$ cat config.mk
export PLATFORM = ihp-sg13g2
export DESIGN_NAME = lfsr_capture_packer
export DESIGN_NICKNAME = d
export VERILOG_FILES = /design/src/rtl/lfsr_capture_packer.sv
export SDC_FILE = /design/constraint.sdc
export NUM_CORES = 1
export LEC_CHECK = 0
export ABC_AREA = 1
export BUFFER_PORTS_ARGS = -buffer_cell sg13g2_buf_1
export CORE_MARGIN = 20
export CORE_UTILIZATION = 35
export DETAILED_ROUTE_END_ITERATION = 8
export PLACE_DENSITY_LB_ADDON = 0.2
export SLEW_MARGIN = 20
export SYNTH_ARGS = -nofsm -noshare
export SYNTH_HDL_FRONTEND = slang
export SYNTH_SLANG_ARGS = --single-unit
$ cat constraint.sdc
create_clock -name clk -period 2.87 [get_ports clk]
set_clock_uncertainty 0.15 [all_clocks]
set_input_delay 0.574 -clock clk [delete_from_list [all_inputs] [get_ports clk]]
set_output_delay 0.574 -clock clk [all_outputs]
set_load 0.005 [all_outputs]
$ cat src/rtl/lfsr_capture_packer.sv
// Capture stage for the online-adder test harness: gates the stimulus LFSR, tags each
// adder result with a sequence index, buffers it and streams it into the write master.
module lfsr_capture_packer #(
  parameter int SAMPLE_WIDTH   = 27,
  parameter int DATAWIDTH      = 32,
  parameter int ADDRESSWIDTH   = 32,
  parameter int COUNT_WIDTH    = 14,
  parameter int FIFODEPTH      = 16,
  parameter int FIFODEPTH_LOG2 = 4
) (
  input  logic                    clk,
  input  logic                    reset_n,
  input  logic                    start,
  input  logic [ADDRESSWIDTH-1:0] base_address,
  input  logic [COUNT_WIDTH-1:0]  sample_count,
  input  logic [SAMPLE_WIDTH-1:0] sample_data,
  output logic                    source_enable,
  output logic                    control_fixed_location,
  output logic [ADDRESSWIDTH-1:0] control_write_base,
  output logic [ADDRESSWIDTH-1:0] control_write_length,
  output logic                    control_go,
  input  logic                    control_done,
  output logic                    user_write_buffer,
  output logic [DATAWIDTH-1:0]    user_buffer_data,
  input  logic                    user_buffer_full,
  output logic                    busy,
  output logic                    done
);

  localparam int TAG_W = DATAWIDTH - SAMPLE_WIDTH;
  localparam int IDX_W = (TAG_W > 0) ? TAG_W : 1;
  localparam logic [ADDRESSWIDTH-1:0]   BYTES_PER_WORD = ADDRESSWIDTH'(DATAWIDTH / 8);
  localparam logic [FIFODEPTH_LOG2:0]   FULL_LEVEL     = (FIFODEPTH_LOG2 + 1)'(FIFODEPTH);

  typedef enum logic [2:0] {IDLE, GO, CAPTURE, DRAIN, WAIT_DONE} state_t;

  state_t                  state_q, state_d;
  logic [COUNT_WIDTH-1:0]  count_q, count_d;
  logic [COUNT_WIDTH-1:0]  captured_q, captured_d;
  logic [IDX_W-1:0]        index_q, index_d;
  logic [ADDRESSWIDTH-1:0] base_q, base_d;
  logic [ADDRESSWIDTH-1:0] length_q, length_d;
  logic                    done_q, done_d;

  logic [DATAWIDTH-1:0]      mem [FIFODEPTH];
  logic [FIFODEPTH_LOG2-1:0] wr_ptr_q, rd_ptr_q;
  logic [FIFODEPTH_LOG2:0]   level_q, level_d;
  logic                      fifo_empty, fifo_full, push, pop;
  logic [DATAWIDTH-1:0]      push_word;

  generate
    if (TAG_W > 0) begin : g_tag
      assign push_word = {index_q, sample_data};
    end else begin : g_no_tag
      assign push_word = sample_data;
    end
  endgenerate

  assign fifo_empty = (level_q == '0);
  assign fifo_full  = (level_q == FULL_LEVEL);
  assign push       = (state_q == CAPTURE) && (captured_q < count_q) && !fifo_full;
  assign pop        = !fifo_empty && !user_buffer_full;

  assign source_enable          = push;
  assign user_write_buffer      = pop;
  // Head is masked while empty so the data bus reads zero after reset.
  assign user_buffer_data       = fifo_empty ? '0 : mem[rd_ptr_q];
  assign control_go             = (state_q == GO);
  assign busy                   = (state_q != IDLE);
  assign done                   = done_q;
  assign control_fixed_location = 1'b0;
  assign control_write_base     = base_q;
  assign control_write_length   = length_q;

  always_comb begin
    level_d = level_q;
    case ({push, pop})
      2'b10:   level_d = level_q + 1'b1;
      2'b01:   level_d = level_q - 1'b1;
      default: level_d = level_q;
    endcase
  end

  always_comb begin
    state_d    = state_q;
    count_d    = count_q;
    captured_d = captured_q;
    index_d    = index_q;
    base_d     = base_q;
    length_d   = length_q;
    done_d     = 1'b0;
    if (push) begin
      captured_d = captured_q + 1'b1;
      index_d    = index_q + 1'b1;
    end
    case (state_q)
      IDLE: begin
        if (start) begin
          if (sample_count != '0) begin
            base_d     = base_address;
            count_d    = sample_count;
            length_d   = ADDRESSWIDTH'(sample_count) * BYTES_PER_WORD;
            captured_d = '0;
            index_d    = '0;
            state_d    = GO;
          end else begin
            done_d = 1'b1;
          end
        end
      end
      GO:      state_d = CAPTURE;
      CAPTURE: if (captured_d == count_q) state_d = DRAIN;
      // Leave only once the final pop has landed, so the master holds every word.
      DRAIN:   if (level_d == '0) state_d = WAIT_DONE;
      WAIT_DONE: begin
        if (control_done) begin
          done_d  = 1'b1;
          state_d = IDLE;
        end
      end
      default: state_d = IDLE;
    endcase
  end

  always_ff @(posedge clk or negedge reset_n) begin
    if (!reset_n) begin
      state_q    <= IDLE;
      count_q    <= '0;
      captured_q <= '0;
      index_q    <= '0;
      base_q     <= '0;
      length_q   <= '0;
      done_q     <= 1'b0;
      wr_ptr_q   <= '0;
      rd_ptr_q   <= '0;
      level_q    <= '0;
    end else begin
      state_q    <= state_d;
      count_q    <= count_d;
      captured_q <= captured_d;
      index_q    <= index_d;
      base_q     <= base_d;
      length_q   <= length_d;
      done_q     <= done_d;
      level_q    <= level_d;
      if (push) wr_ptr_q <= wr_ptr_q + 1'b1;
      if (pop)  rd_ptr_q <= rd_ptr_q + 1'b1;
    end
  end

  always_ff @(posedge clk) begin
    if (push) mem[wr_ptr_q] <= push_word;
  end

endmodule

==> results of run 1 <==
==> tightest hold or removal path, cell delays in order (launching register included) <==
cell and delay (ns):
dfrbpq_1 0.17, nand2_1 0.04, o21ai_1 0.04
==> power by group through the flow <==
stage	registers (W)	clock network (W)	logic, W
3_3_place_gp	0.0173	0	0.00873
3_5_place_dp	0.0173	0	0.00882
6_report	0.0172	0.00753	0.00871
2_1_floorplan	0.0168	0	0.00589
4_1_cts	0.0172	0.00762	0.00884
5_1_grt	0.0175	0.00791	0.00997
==> worst max-delay path by stage <==
| stage | end | cells after the start |
|---|---|---|
| after floorplan | state_q[2] | 28 |
| after global placement | state_q[2] | 26 |
| after detailed placement | state_q[2] | 27 |
| after CTS | user_buffer_data[25] | 10 |
| after global routing | user_buffer_data[12] | 10 |
| final | user_buffer_data[12] | 10 |
==> logic make-up after synthesis <==
| kind of cell | after synthesis | synth area share |
|---|---|---|
| other | 2 | 0.000286 |
| buffers and inverters | 370 | 0.0558 |
| multiplexers | 40 | 0.0143 |
| AO/OA/AOI/OAI | 717 | 0.131 |
| AND/OR/NAND/NOR | 1358 | 0.220 |
| XOR/XNOR | 19 | 0.00543 |
| flip-flops | 594 | 0.573 |
==> final cells by class <==
type | count | area, sq um | area share
multi-input combinational | 2134 | 18800 | 0.307
clock buffer | 98 | 4450 | 0.0726
sequential | 594 | 29100 | 0.475
timing repair buffer | 595 | 4520 | 0.0737
inverter | 84 | 526 | 0.00859
tie | 531 | 3850 | 0.0629
==> sequential cells by signal, summed over array words and instances (netlist names) <==
register            count
level_q                 5
state_q                 3
mem                   512
index_q                 5
rd_ptr_q                4
wr_ptr_q                4
count_q                14
done                    1
control_write_base     32
captured_q             14
==> cells in the mapped netlist <==
cell type,n,share of area
nand3b_1,6,0.0015
buf_2,2,0.00036
nor3_2,2,0.00064
dfrbpq_1,594,0.57
inv_4,2,0.00043
nor2_2,9,0.0019
and3_1,1,0.00025
buf_16,2,0.0018
nand2_2,25,0.0054
a22oi_1,49,0.010
nor2b_2,2,0.00050
a21oi_2,1,0.00029
nand4_1,4,0.00086
nand2_1,663,0.095
inv_1,73,0.0078
inv_2,7,0.0010
o21ai_1,532,0.095
a221oi_1,5,0.0014
buf_8,8,0.0037
a21o_1,6,0.0015
xor2_1,4,0.0011
buf_4,3,0.00086
nand2b_1,250,0.045
mux2_1,40,0.014
inv_16,1,0.00068
nor3_1,13,0.0023
tielo,1,0.00014
nor2b_1,5,0.00089
nor2_1,42,0.0060
buf_1,271,0.039
tiehi,1,0.00014
nor4_1,4,0.00086
a21oi_1,124,0.022
inv_8,1,0.00036
xnor2_1,15,0.0043
nand3_1,332,0.059
==> metrics by stage <==
step,utilization,cell area [sq um],setup WS (ns),power [W],hold WS [ns]
floorplan,-,54600,0.621,0.0227,0.116
global placement,0.395,56800,0.318,0.0260,0.125
detailed placement,0.395,56800,0.283,0.0261,0.129
CTS,0.426,61200,0.00149,0.0337,0.137
global route,0.426,61300,-0.00462,0.0354,0.145
finish,0.426,61300,0.229,0.0334,0.133
==> layout by cell type (no fill, tap or decap), types with 4 or more instances in the layout <==
master    instances
nor2b_1           5
nor2_2           10
nor4_1            4
nand2b_1        250
dfrbpq_1        594
inv_2             9
tielo            19
o21ai_1         532
nand3b_1          6
buf_4             9
mux2_1           40
nand2_2          25
buf_2            64
a21oi_1         124
nor2_1           41
nand3_1         332
xnor2_1          15
nand2_1         663
nor3_1           13
buf_16           98
a221oi_1          5
inv_1            71
xor2_1            4
a22oi_1          49
buf_1           521
tiehi           512
nand4_1           4
a21o_1            6
==> per-layer routing <==
| metal | share of wire | up-vias | global-route usage |
|---|---|---|---|
| Metal3 | 0.48 | 249 | 0.144 |
| Metal5 | 0 | - | 0 |
| Metal4 | 0.014 | 0 | 0.000494 |
| Metal1 | - | 12200 | - |
| Metal2 | 0.51 | 10400 | 0.186 |
==> repair_timing <==
action                                  CTS  global route
setup buffers                             0             0
resized for setup                         0            15
endpoints found under the hold margin     0             0
endpoints found under the setup margin    0            24
==> flow_metrics.py, run 1 <==
metrics = {
    "pwr": {
        "p_seq_frac": 0.514,
        "switchingPower_w": 0.00896,
        "p_per_area_nw_per_um2": 546,
        "pwr-share-comb": 0.261,
        "ir_drop_v": 0.0238,
        "p_sw_frac": 0.268,
        "clkPwrFrac": 0.225,
        "power.leakage_nw": 5500,
        "internal_power_w": 0.0245,
    },
    "sta": {
        "drv_fanout": 1,
        "grt_setup_unrepaired": "yes",
        "finalSetupTns_ns": 0,
        "slew_violations": 0,
        "tightestPinTransition_ns": 0.456,
        "fmax_mhz": 379,
        "period_minus_slack_ns": 2.64,
        "period_share": 0.920,
        "slew_headroom": 0.818,
        "hold_violations": 0,
        "setup_viol": 0,
    },
    "placement": {
        "hpwlAfterDp_mm": 84.5,
        "port-buffer-count": 160,
        "placedCellCount": 3938,
        "gp_congestion": 0.522,
    },
    "global_route": {
        "grt_max_degree": 17,
        "gr-total-overflow": 0,
        "first_global_vias": 23800,
        "grt_util_all_layers": 0.0817,
        "grt_pass1_wl_mm": 169,
        "antenna_found_initial": 0,
    },
    "worst_hold_path": {
        "hold_path_class": "flop to flop",
        "worstHoldStart": "mem[5][19]",
        "hold_depth": 2,
        "whs_endpoint": "mem[5][19]",
    },
    "finish": {
        "diodes": 0,
        "layout.cells.non_filler": 4036,
        "area_growth_pct": 20.7,
        "fillers": 8795,
        "fin_nets": 4110,
        "drive_gt1_frac": 0.0557,
    },
    "floorplan": {
        "initial_core_util": 0.353,
        "die_width_microns": 421,
        "dieArea_sq_um": 177000,
        "rows": 100,
        "ioPinCount": 180,
        "n_tap_cell": 0,
        "coreArea_sq_um": 144000,
        "die_y_microns": 421,
    },
    "setup_path": {
        "cpPeakStageDelay_ns": 0.23,
        "cp-start-kind": "flop",
        "crit_arrival_ns": 1.92,
        "critical_path_class": "flop to output pin",
        "slowest_stage": "buf_1",
        "r2r-start": "count_q[0]",
        "r2r-end": "state_q[2]",
        "end_kind": "output pin",
        "crit_chain": "inv_1 > buf_2 > buf_1 > buf_2 > buf_2 > nand3_1 > nand3_1 > nand3_1 > a21oi_1 > buf_1",
        "startpoint": "rd_ptr_q[1]",
        "cp_max_fo": 8,
        "r2r_cells": 27,
        "critPathTopFamily": "buffers and inverters",
        "worst-path-buf-inv": 6,
        "timing.reg2reg.setup_slack_ns": 0.28,
        "critical_path_required_ns": 2.15,
    },
    "detailed_routing": {
        "drc": 0,
        "metal3_length_mm": 53.6,
        "totalWireLength_mm": 112,
        "wl_metal4_mm": 1.53,
        "routedWlPerCell_microns": 27.9,
        "ant_nets": 0,
        "via_count": 22800,
        "drtIter0Drc": 958,
        "via_per_inst": 5.65,
        "wl_metal2_mm": 57.3,
        "firstDrtPassIters": 4,
    },
    "synth": {
        "synth-warning-count": 1,
        "ys_ff_latch": 594,
        "yosysSeqAreaShare": 0.573,
        "ys_types": 36,
        "synthCells": 3100,
        "syn_avg_cell_area_sq_um": 16.4,
        "synth_area_sq_um": 50800,
    },
    "clocking": {
        "clk_latency_ns": 0.34,
        "cts_buffers": 92,
        "cts-root-buf": "buf_16",
        "clkTransAtPathRegs_ns": 0.02,
        "cts.sinks": 594,
        "cts_tree": "done",
        "htree_levels": 4,
        "holdBufCountCts": 0,
        "clockBufferDepth": 3,
    },
    "status": {
        "violations": "max-fanout violations",
        "outcome": "finished with violations",
    },
    "flow_run": {
        "maxCapViolCount": 0,
    },
}
Power figures use the tool's default switching activity.
==> run 2: changes to the inputs <==
==> constraint.sdc (replaced) <==
create_clock -name clk -period 2.33 [get_ports clk]
set_clock_uncertainty 0.15 [all_clocks]
set_input_delay 0.466 -clock clk [delete_from_list [all_inputs] [get_ports clk]]
set_output_delay 0.466 -clock clk [all_outputs]
set_load 0.005 [all_outputs]
==> flow_metrics.py, run 2 (same netlist as run 1, synthesis figures left out) <==
metrics = {
    "setup_path": {
        "timing.reg2reg.setup_slack_ns": -0.04,
        "cp-start-kind": "flop",
        "r2r_cells": 32,
        "end_kind": "flop",
        "slowest_stage": "dfrbpq_2",
        "cp_max_fo": 3,
        "cpPeakStageDelay_ns": 0.25,
        "r2r-end": "state_q[2]",
        "critical_path_class": "flop to flop",
        "crit_top_cell": "nand2_2",
        "critical_path_required_ns": 2.40,
        "crit_arrival_ns": 2.44,
        "r2r-start": "count_q[0]",
    },
    "clocking": {
        "cts_buffers": 92,
        "cts_tree": "done",
        "clockBufferDepth": 3,
        "clk_latency_ns": 0.34,
        "htree_levels": 4,
        "cts.sinks": 594,
        "holdBufCountCts": 0,
        "clkTransAtPathRegs_ns": 0.02,
        "cts-root-buf": "buf_16",
    },
    "floorplan": {
        "n_tap_cell": 0,
        "initial_core_util": 0.353,
        "coreArea_sq_um": 144000,
        "dieArea_sq_um": 177000,
        "rows": 100,
        "die_y_microns": 421,
        "die_width_microns": 421,
        "ioPinCount": 180,
    },
    "pwr": {
        "fin_total_pwr_w": 0.0424,
        "p_per_area_nw_per_um2": 661,
        "ir_drop_v": 0.0227,
        "power.leakage_nw": 5380,
    },
    "placement": {
        "port-buffer-count": 160,
        "hpwlAfterDp_mm": 85.5,
        "placedCellCount": 4015,
        "gp_congestion": 0.521,
        "dp_slack_ns": -0.0964,
    },
    "sta": {
        "slew_violations": 0,
        "period_share": 1.02,
        "setup_ws_ns": -0.0442,
        "fmax_mhz": 421,
        "slew_headroom": 0.874,
        "hold_violations": 0,
        "drv_fanout": 1,
        "setup_viol": 2,
        "tightestPinTransition_ns": 0.315,
        "finalSetupTns_ns": -0.0679,
        "grt_setup_unrepaired": "yes",
        "period_minus_slack_ns": 2.37,
    },
    "global_route": {
        "gr-total-overflow": 0,
        "first_global_vias": 24000,
        "grt_pass1_wl_mm": 170,
        "grt_max_degree": 17,
        "antenna_found_initial": 0,
        "grt_util_all_layers": 0.0821,
    },
    "detailed_routing": {
        "drtIter0Drc": 972,
        "via_per_inst": 5.55,
        "routedWlPerCell_microns": 27.5,
        "ant_nets": 0,
        "firstDrtPassIters": 5,
        "via_count": 22900,
        "totalWireLength_mm": 113,
        "drc": 0,
    },
    "status": {
        "outcome": "finished with violations",
        "violations": "max-fanout violations, negative setup slack",
    },
    "finish": {
        "final_common_cell": "nand2_1",
        "final_util": 0.445,
        "fillers": 8685,
        "area_growth_pct": 26.3,
        "fin_nets": 4206,
        "drive_gt1_frac": 0.115,
        "layout.cells.non_filler": 4132,
        "largest_reg_flops": 512,
        "mostFrequentLayoutCells": "646 x nand2_1, 590 x dfrbpq_1, 532 x o21ai_1",
        "top_register": "mem",
        "diodes": 0,
    },
    "worst_hold_path": {
        "hold_depth": 2,
        "worstHoldStart": "mem[1][26]",
        "whs_endpoint": "mem[1][26]",
        "hold_path_class": "flop to flop",
    },
    "flow_run": {
        "maxCapViolCount": 0,
    },
}
-- run 2: cell type report --
class	instances	area (sq um)	share of cell area
multi-input combinational	2134	19000	0.297
sequential	594	29100	0.454
clock buffer	98	4450	0.0694
inverter	84	546	0.00852
tie	531	3850	0.0601
timing repair buffer	691	7130	0.111
-- run 2: power breakdown --
| part | internal (W) | total [W] | switching, W |
|---|---|---|---|
| Clock | 0.00610 | 0.00928 | 0.00317 |
| Sequential | 0.0197 | 0.0212 | 0.00149 |
| Combinational | 0.00531 | 0.0119 | 0.00663 |
| Total | 0.0311 | 0.0424 | 0.0113 |
-- run 2: worst max-delay path by stage --
stage | cells past startpoint | start | slack [ns] | endpoint
after global placement | 31 | count_q[0] | -0.09 | state_q[2]
after floorplan | 28 | count_q[0] | 0.08 | state_q[2]
after CTS | 9 | rd_ptr_q[0] | -0.03 | user_buffer_data[0]
after global routing | 32 | count_q[0] | -0.29 | state_q[2]
after detailed placement | 31 | count_q[0] | -0.1 | state_q[2]
final | 32 | count_q[0] | -0.04 | state_q[2]
-- run 2: routing by layer --
metal | track usage | vias to the layer above | routed length (microns)
Metal5 | 0 | - | 0
Metal4 | 0.000235 | 0 | 1610
Metal3 | 0.143 | 216 | 53300
Metal2 | 0.189 | 10400 | 58500
Metal1 | - | 12300 | -
-- run 2: worst max-delay path: cells and delay by family, from the launching register on --
family,cells,cell delay (ns)
simple gates,29,1.61
flops,1,0.25
buf+inv,3,0.25
-- run 2: repair_timing --
action	CTS	global route
gates resized for setup	68	115
setup buffers	3	16
pin swaps	4	19
setup endpoints to repair	43	360
-- run 2: stage by stage --
step	hold WS (ns)	cell area, sq um
floorplan	0.116	54600
global placement	0.124	58700
detailed placement	0.127	58700
CTS	0.0847	63400
global route	0.0847	64100
finish	0.132	64100
==> run 3: changes to the inputs <==
--- a/config.mk
+++ b/config.mk
@@ -7,6 +7,7 @@
 export LEC_CHECK = 0
 export ABC_AREA = 1
 export BUFFER_PORTS_ARGS = -buffer_cell sg13g2_buf_1
+export CAP_MARGIN = 20
 export CORE_MARGIN = 20
 export CORE_UTILIZATION = 35
 export DETAILED_ROUTE_END_ITERATION = 8
==> constraint.sdc (replaced) <==
create_clock -name clk -period 2.6 [get_ports clk]
set_clock_uncertainty 0.15 [all_clocks]
set_input_delay 0.52 -clock clk [delete_from_list [all_inputs] [get_ports clk]]
set_output_delay 0.52 -clock clk [all_outputs]
set_load 0.005 [all_outputs]
==> flow_metrics.py, run 3 (same netlist as run 1, synthesis figures left out) <==
metrics = {
    "global_route": {
        "antenna_found_initial": 0,
        "grt_pass1_wl_mm": 170,
        "first_global_vias": 23800,
        "grt_max_degree": 17,
        "gr-total-overflow": 0,
        "grt_util_all_layers": 0.0820,
    },
    "finish": {
        "largest_reg_flops": 512,
        "fillers": 8804,
        "final_util": 0.429,
        "top_register": "mem",
        "fin_area_sq_um": 61800,
        "area_growth_pct": 21.7,
        "multiInputGateArea_sq_um": 18800,
        "fin_nets": 4119,
        "final_common_cell": "nand2_1",
        "drive_gt1_frac": 0.0779,
        "mostFrequentLayoutCells": "662 x nand2_1, 591 x dfrbpq_1, 532 x o21ai_1",
        "seq_area_sq_um": 29100,
        "diodes": 0,
    },
    "setup_path": {
        "r2r-end": "state_q[2]",
        "end_kind": "output pin",
        "critPathTopFamily": "buffers and inverters",
        "timing.reg2reg.setup_slack_ns": 0.20,
        "critical_path_class": "flop to output pin",
        "startpoint": "rd_ptr_q[1]",
        "slowest_stage": "dfrbpq_1",
        "crit_arrival_ns": 1.74,
        "cpPeakStageDelay_ns": 0.18,
        "cp-start-kind": "flop",
        "cp_max_fo": 7,
        "r2r_cells": 29,
        "crit_chain": "inv_1 > nor2_1 > buf_2 > buf_1 > buf_2 > buf_1 > a21oi_1 > nand3_1 > nand3_1 > a21oi_1 > buf_1",
        "critical_path_required_ns": 1.93,
        "crit_top_cell": "buf_1",
        "r2r-start": "count_q[0]",
        "worst-path-buf-inv": 6,
    },
    "placement": {
        "placed_area_sq_um": 57200,
        "port-buffer-count": 160,
        "dp_slack_ns": 0.0599,
        "gp_congestion": 0.522,
        "hpwlAfterDp_mm": 84.8,
    },
    "sta": {
        "period_minus_slack_ns": 2.41,
        "hold_violations": 0,
        "grt_setup_unrepaired": "yes",
        "slew_violations": 0,
        "setup_viol": 0,
        "fmax_mhz": 415,
        "tightestPinTransition_ns": 0.383,
        "setup_ws_ns": 0.192,
        "drv_fanout": 1,
        "slew_headroom": 0.847,
        "period_share": 0.926,
    },
    "status": {
        "violations": "max-fanout violations",
        "outcome": "finished with violations",
    },
    "clocking": {
        "htree_levels": 4,
        "cts.sinks": 594,
        "cts-root-buf": "buf_16",
        "cts_tree": "done",
        "cts_buffers": 92,
        "clockBufferDepth": 3,
        "clk_latency_ns": 0.34,
        "clkTransAtPathRegs_ns": 0.03,
        "holdBufCountCts": 0,
    },
    "detailed_routing": {
        "ant_nets": 0,
        "routedWlPerCell_microns": 28.0,
        "totalWireLength_mm": 113,
        "drc": 0,
        "drtIter0Drc": 811,
        "via_count": 22900,
        "via_per_inst": 5.66,
        "firstDrtPassIters": 4,
    },
    "floorplan": {
        "n_tap_cell": 0,
        "die_y_microns": 421,
        "coreArea_sq_um": 144000,
        "dieArea_sq_um": 177000,
        "initial_core_util": 0.353,
        "ioPinCount": 180,
        "die_width_microns": 421,
        "rows": 100,
    },
    "worst_hold_path": {
        "whs_endpoint": "mem[4][20]",
        "worstHoldStart": "mem[4][20]",
        "hold_path_class": "flop to flop",
        "hold_depth": 2,
    },
    "pwr": {
        "p_per_area_nw_per_um2": 601,
        "ir_drop_v": 0.0113,
        "power.leakage_nw": 5470,
    },
    "flow_run": {
        "maxCapViolCount": 0,
    },
}
-- run 3: cell types whose count changed in the layout (fill, tap and decap cells not counted), moves of 15 or more --
cell,change
buf_8,-47
nand2_2,-16
a21oi_1,+15
a21oi_2,-15
buf_4,-67
nand2_1,+16
buf_1,+31
-- run 3: final cells by class --
type	instances	share of cell area
inverter	84	0.00851
sequential	594	0.471
clock buffer	98	0.0719
multi-input combinational	2134	0.305
tie	531	0.0624
timing repair buffer	604	0.0812
-- run 3: worst reg2reg max path: cells and delay by family (launching register included) --
kind,cells,stage delay (ns)
and+or+nand+nor,26,1.57
buffers and inverters,3,0.29
DFF,1,0.24
-- run 3: worst max-delay path by stage --
stage / end / cells after the start
3_5_place_dp: state_q[2] / 30
5_1_grt: state_q[2] / 31
6_report: user_buffer_data[24] / 11
3_3_place_gp: state_q[2] / 30
4_1_cts: user_buffer_data[18] / 10
2_1_floorplan: state_q[2] / 28
-- run 3: power by group --
part | total (W) | switching [W] | internal, W
Sequential | 0.0190 | 0.00134 | 0.0176
Combinational | 0.00987 | 0.00576 | 0.00412
Clock | 0.00833 | 0.00285 | 0.00547
-- run 3: repair_timing --
item / 4_1_cts / 5_1_grt
hold endpoints to repair: 0 / 0
endpoints found under the setup margin: 17 / 38
setup buffers: 0 / 6
pin swaps: 0 / 1
resized for setup: 10 / 38
-- run 3: through the flow --
step / hold slack (ns) / std cells / total power (W) / setup TNS (ns)
2_1_floorplan: 0.116 / 3629 / 0.0251 / 0
3_3_place_gp: 0.124 / 3941 / 0.0289 / 0
3_5_place_dp: 0.128 / 3941 / 0.0290 / 0
4_1_cts: 0.137 / 4039 / 0.0374 / 0
5_1_grt: 0.112 / 4045 / 0.0393 / -0.0104
6_report: 0.133 / 4045 / 0.0372 / 0
-- run 3: routing by layer --
metal / share of wire / GRT usage / vias up / routed length [microns]
Metal1: - / - / 12200 / -
Metal2: 0.51 / 0.188 / 10500 / 57800
Metal3: 0.47 / 0.143 / 257 / 53600
Metal4: 0.015 / 0.0000471 / 0 / 1750
Metal5: 0 / 0 / - / 0
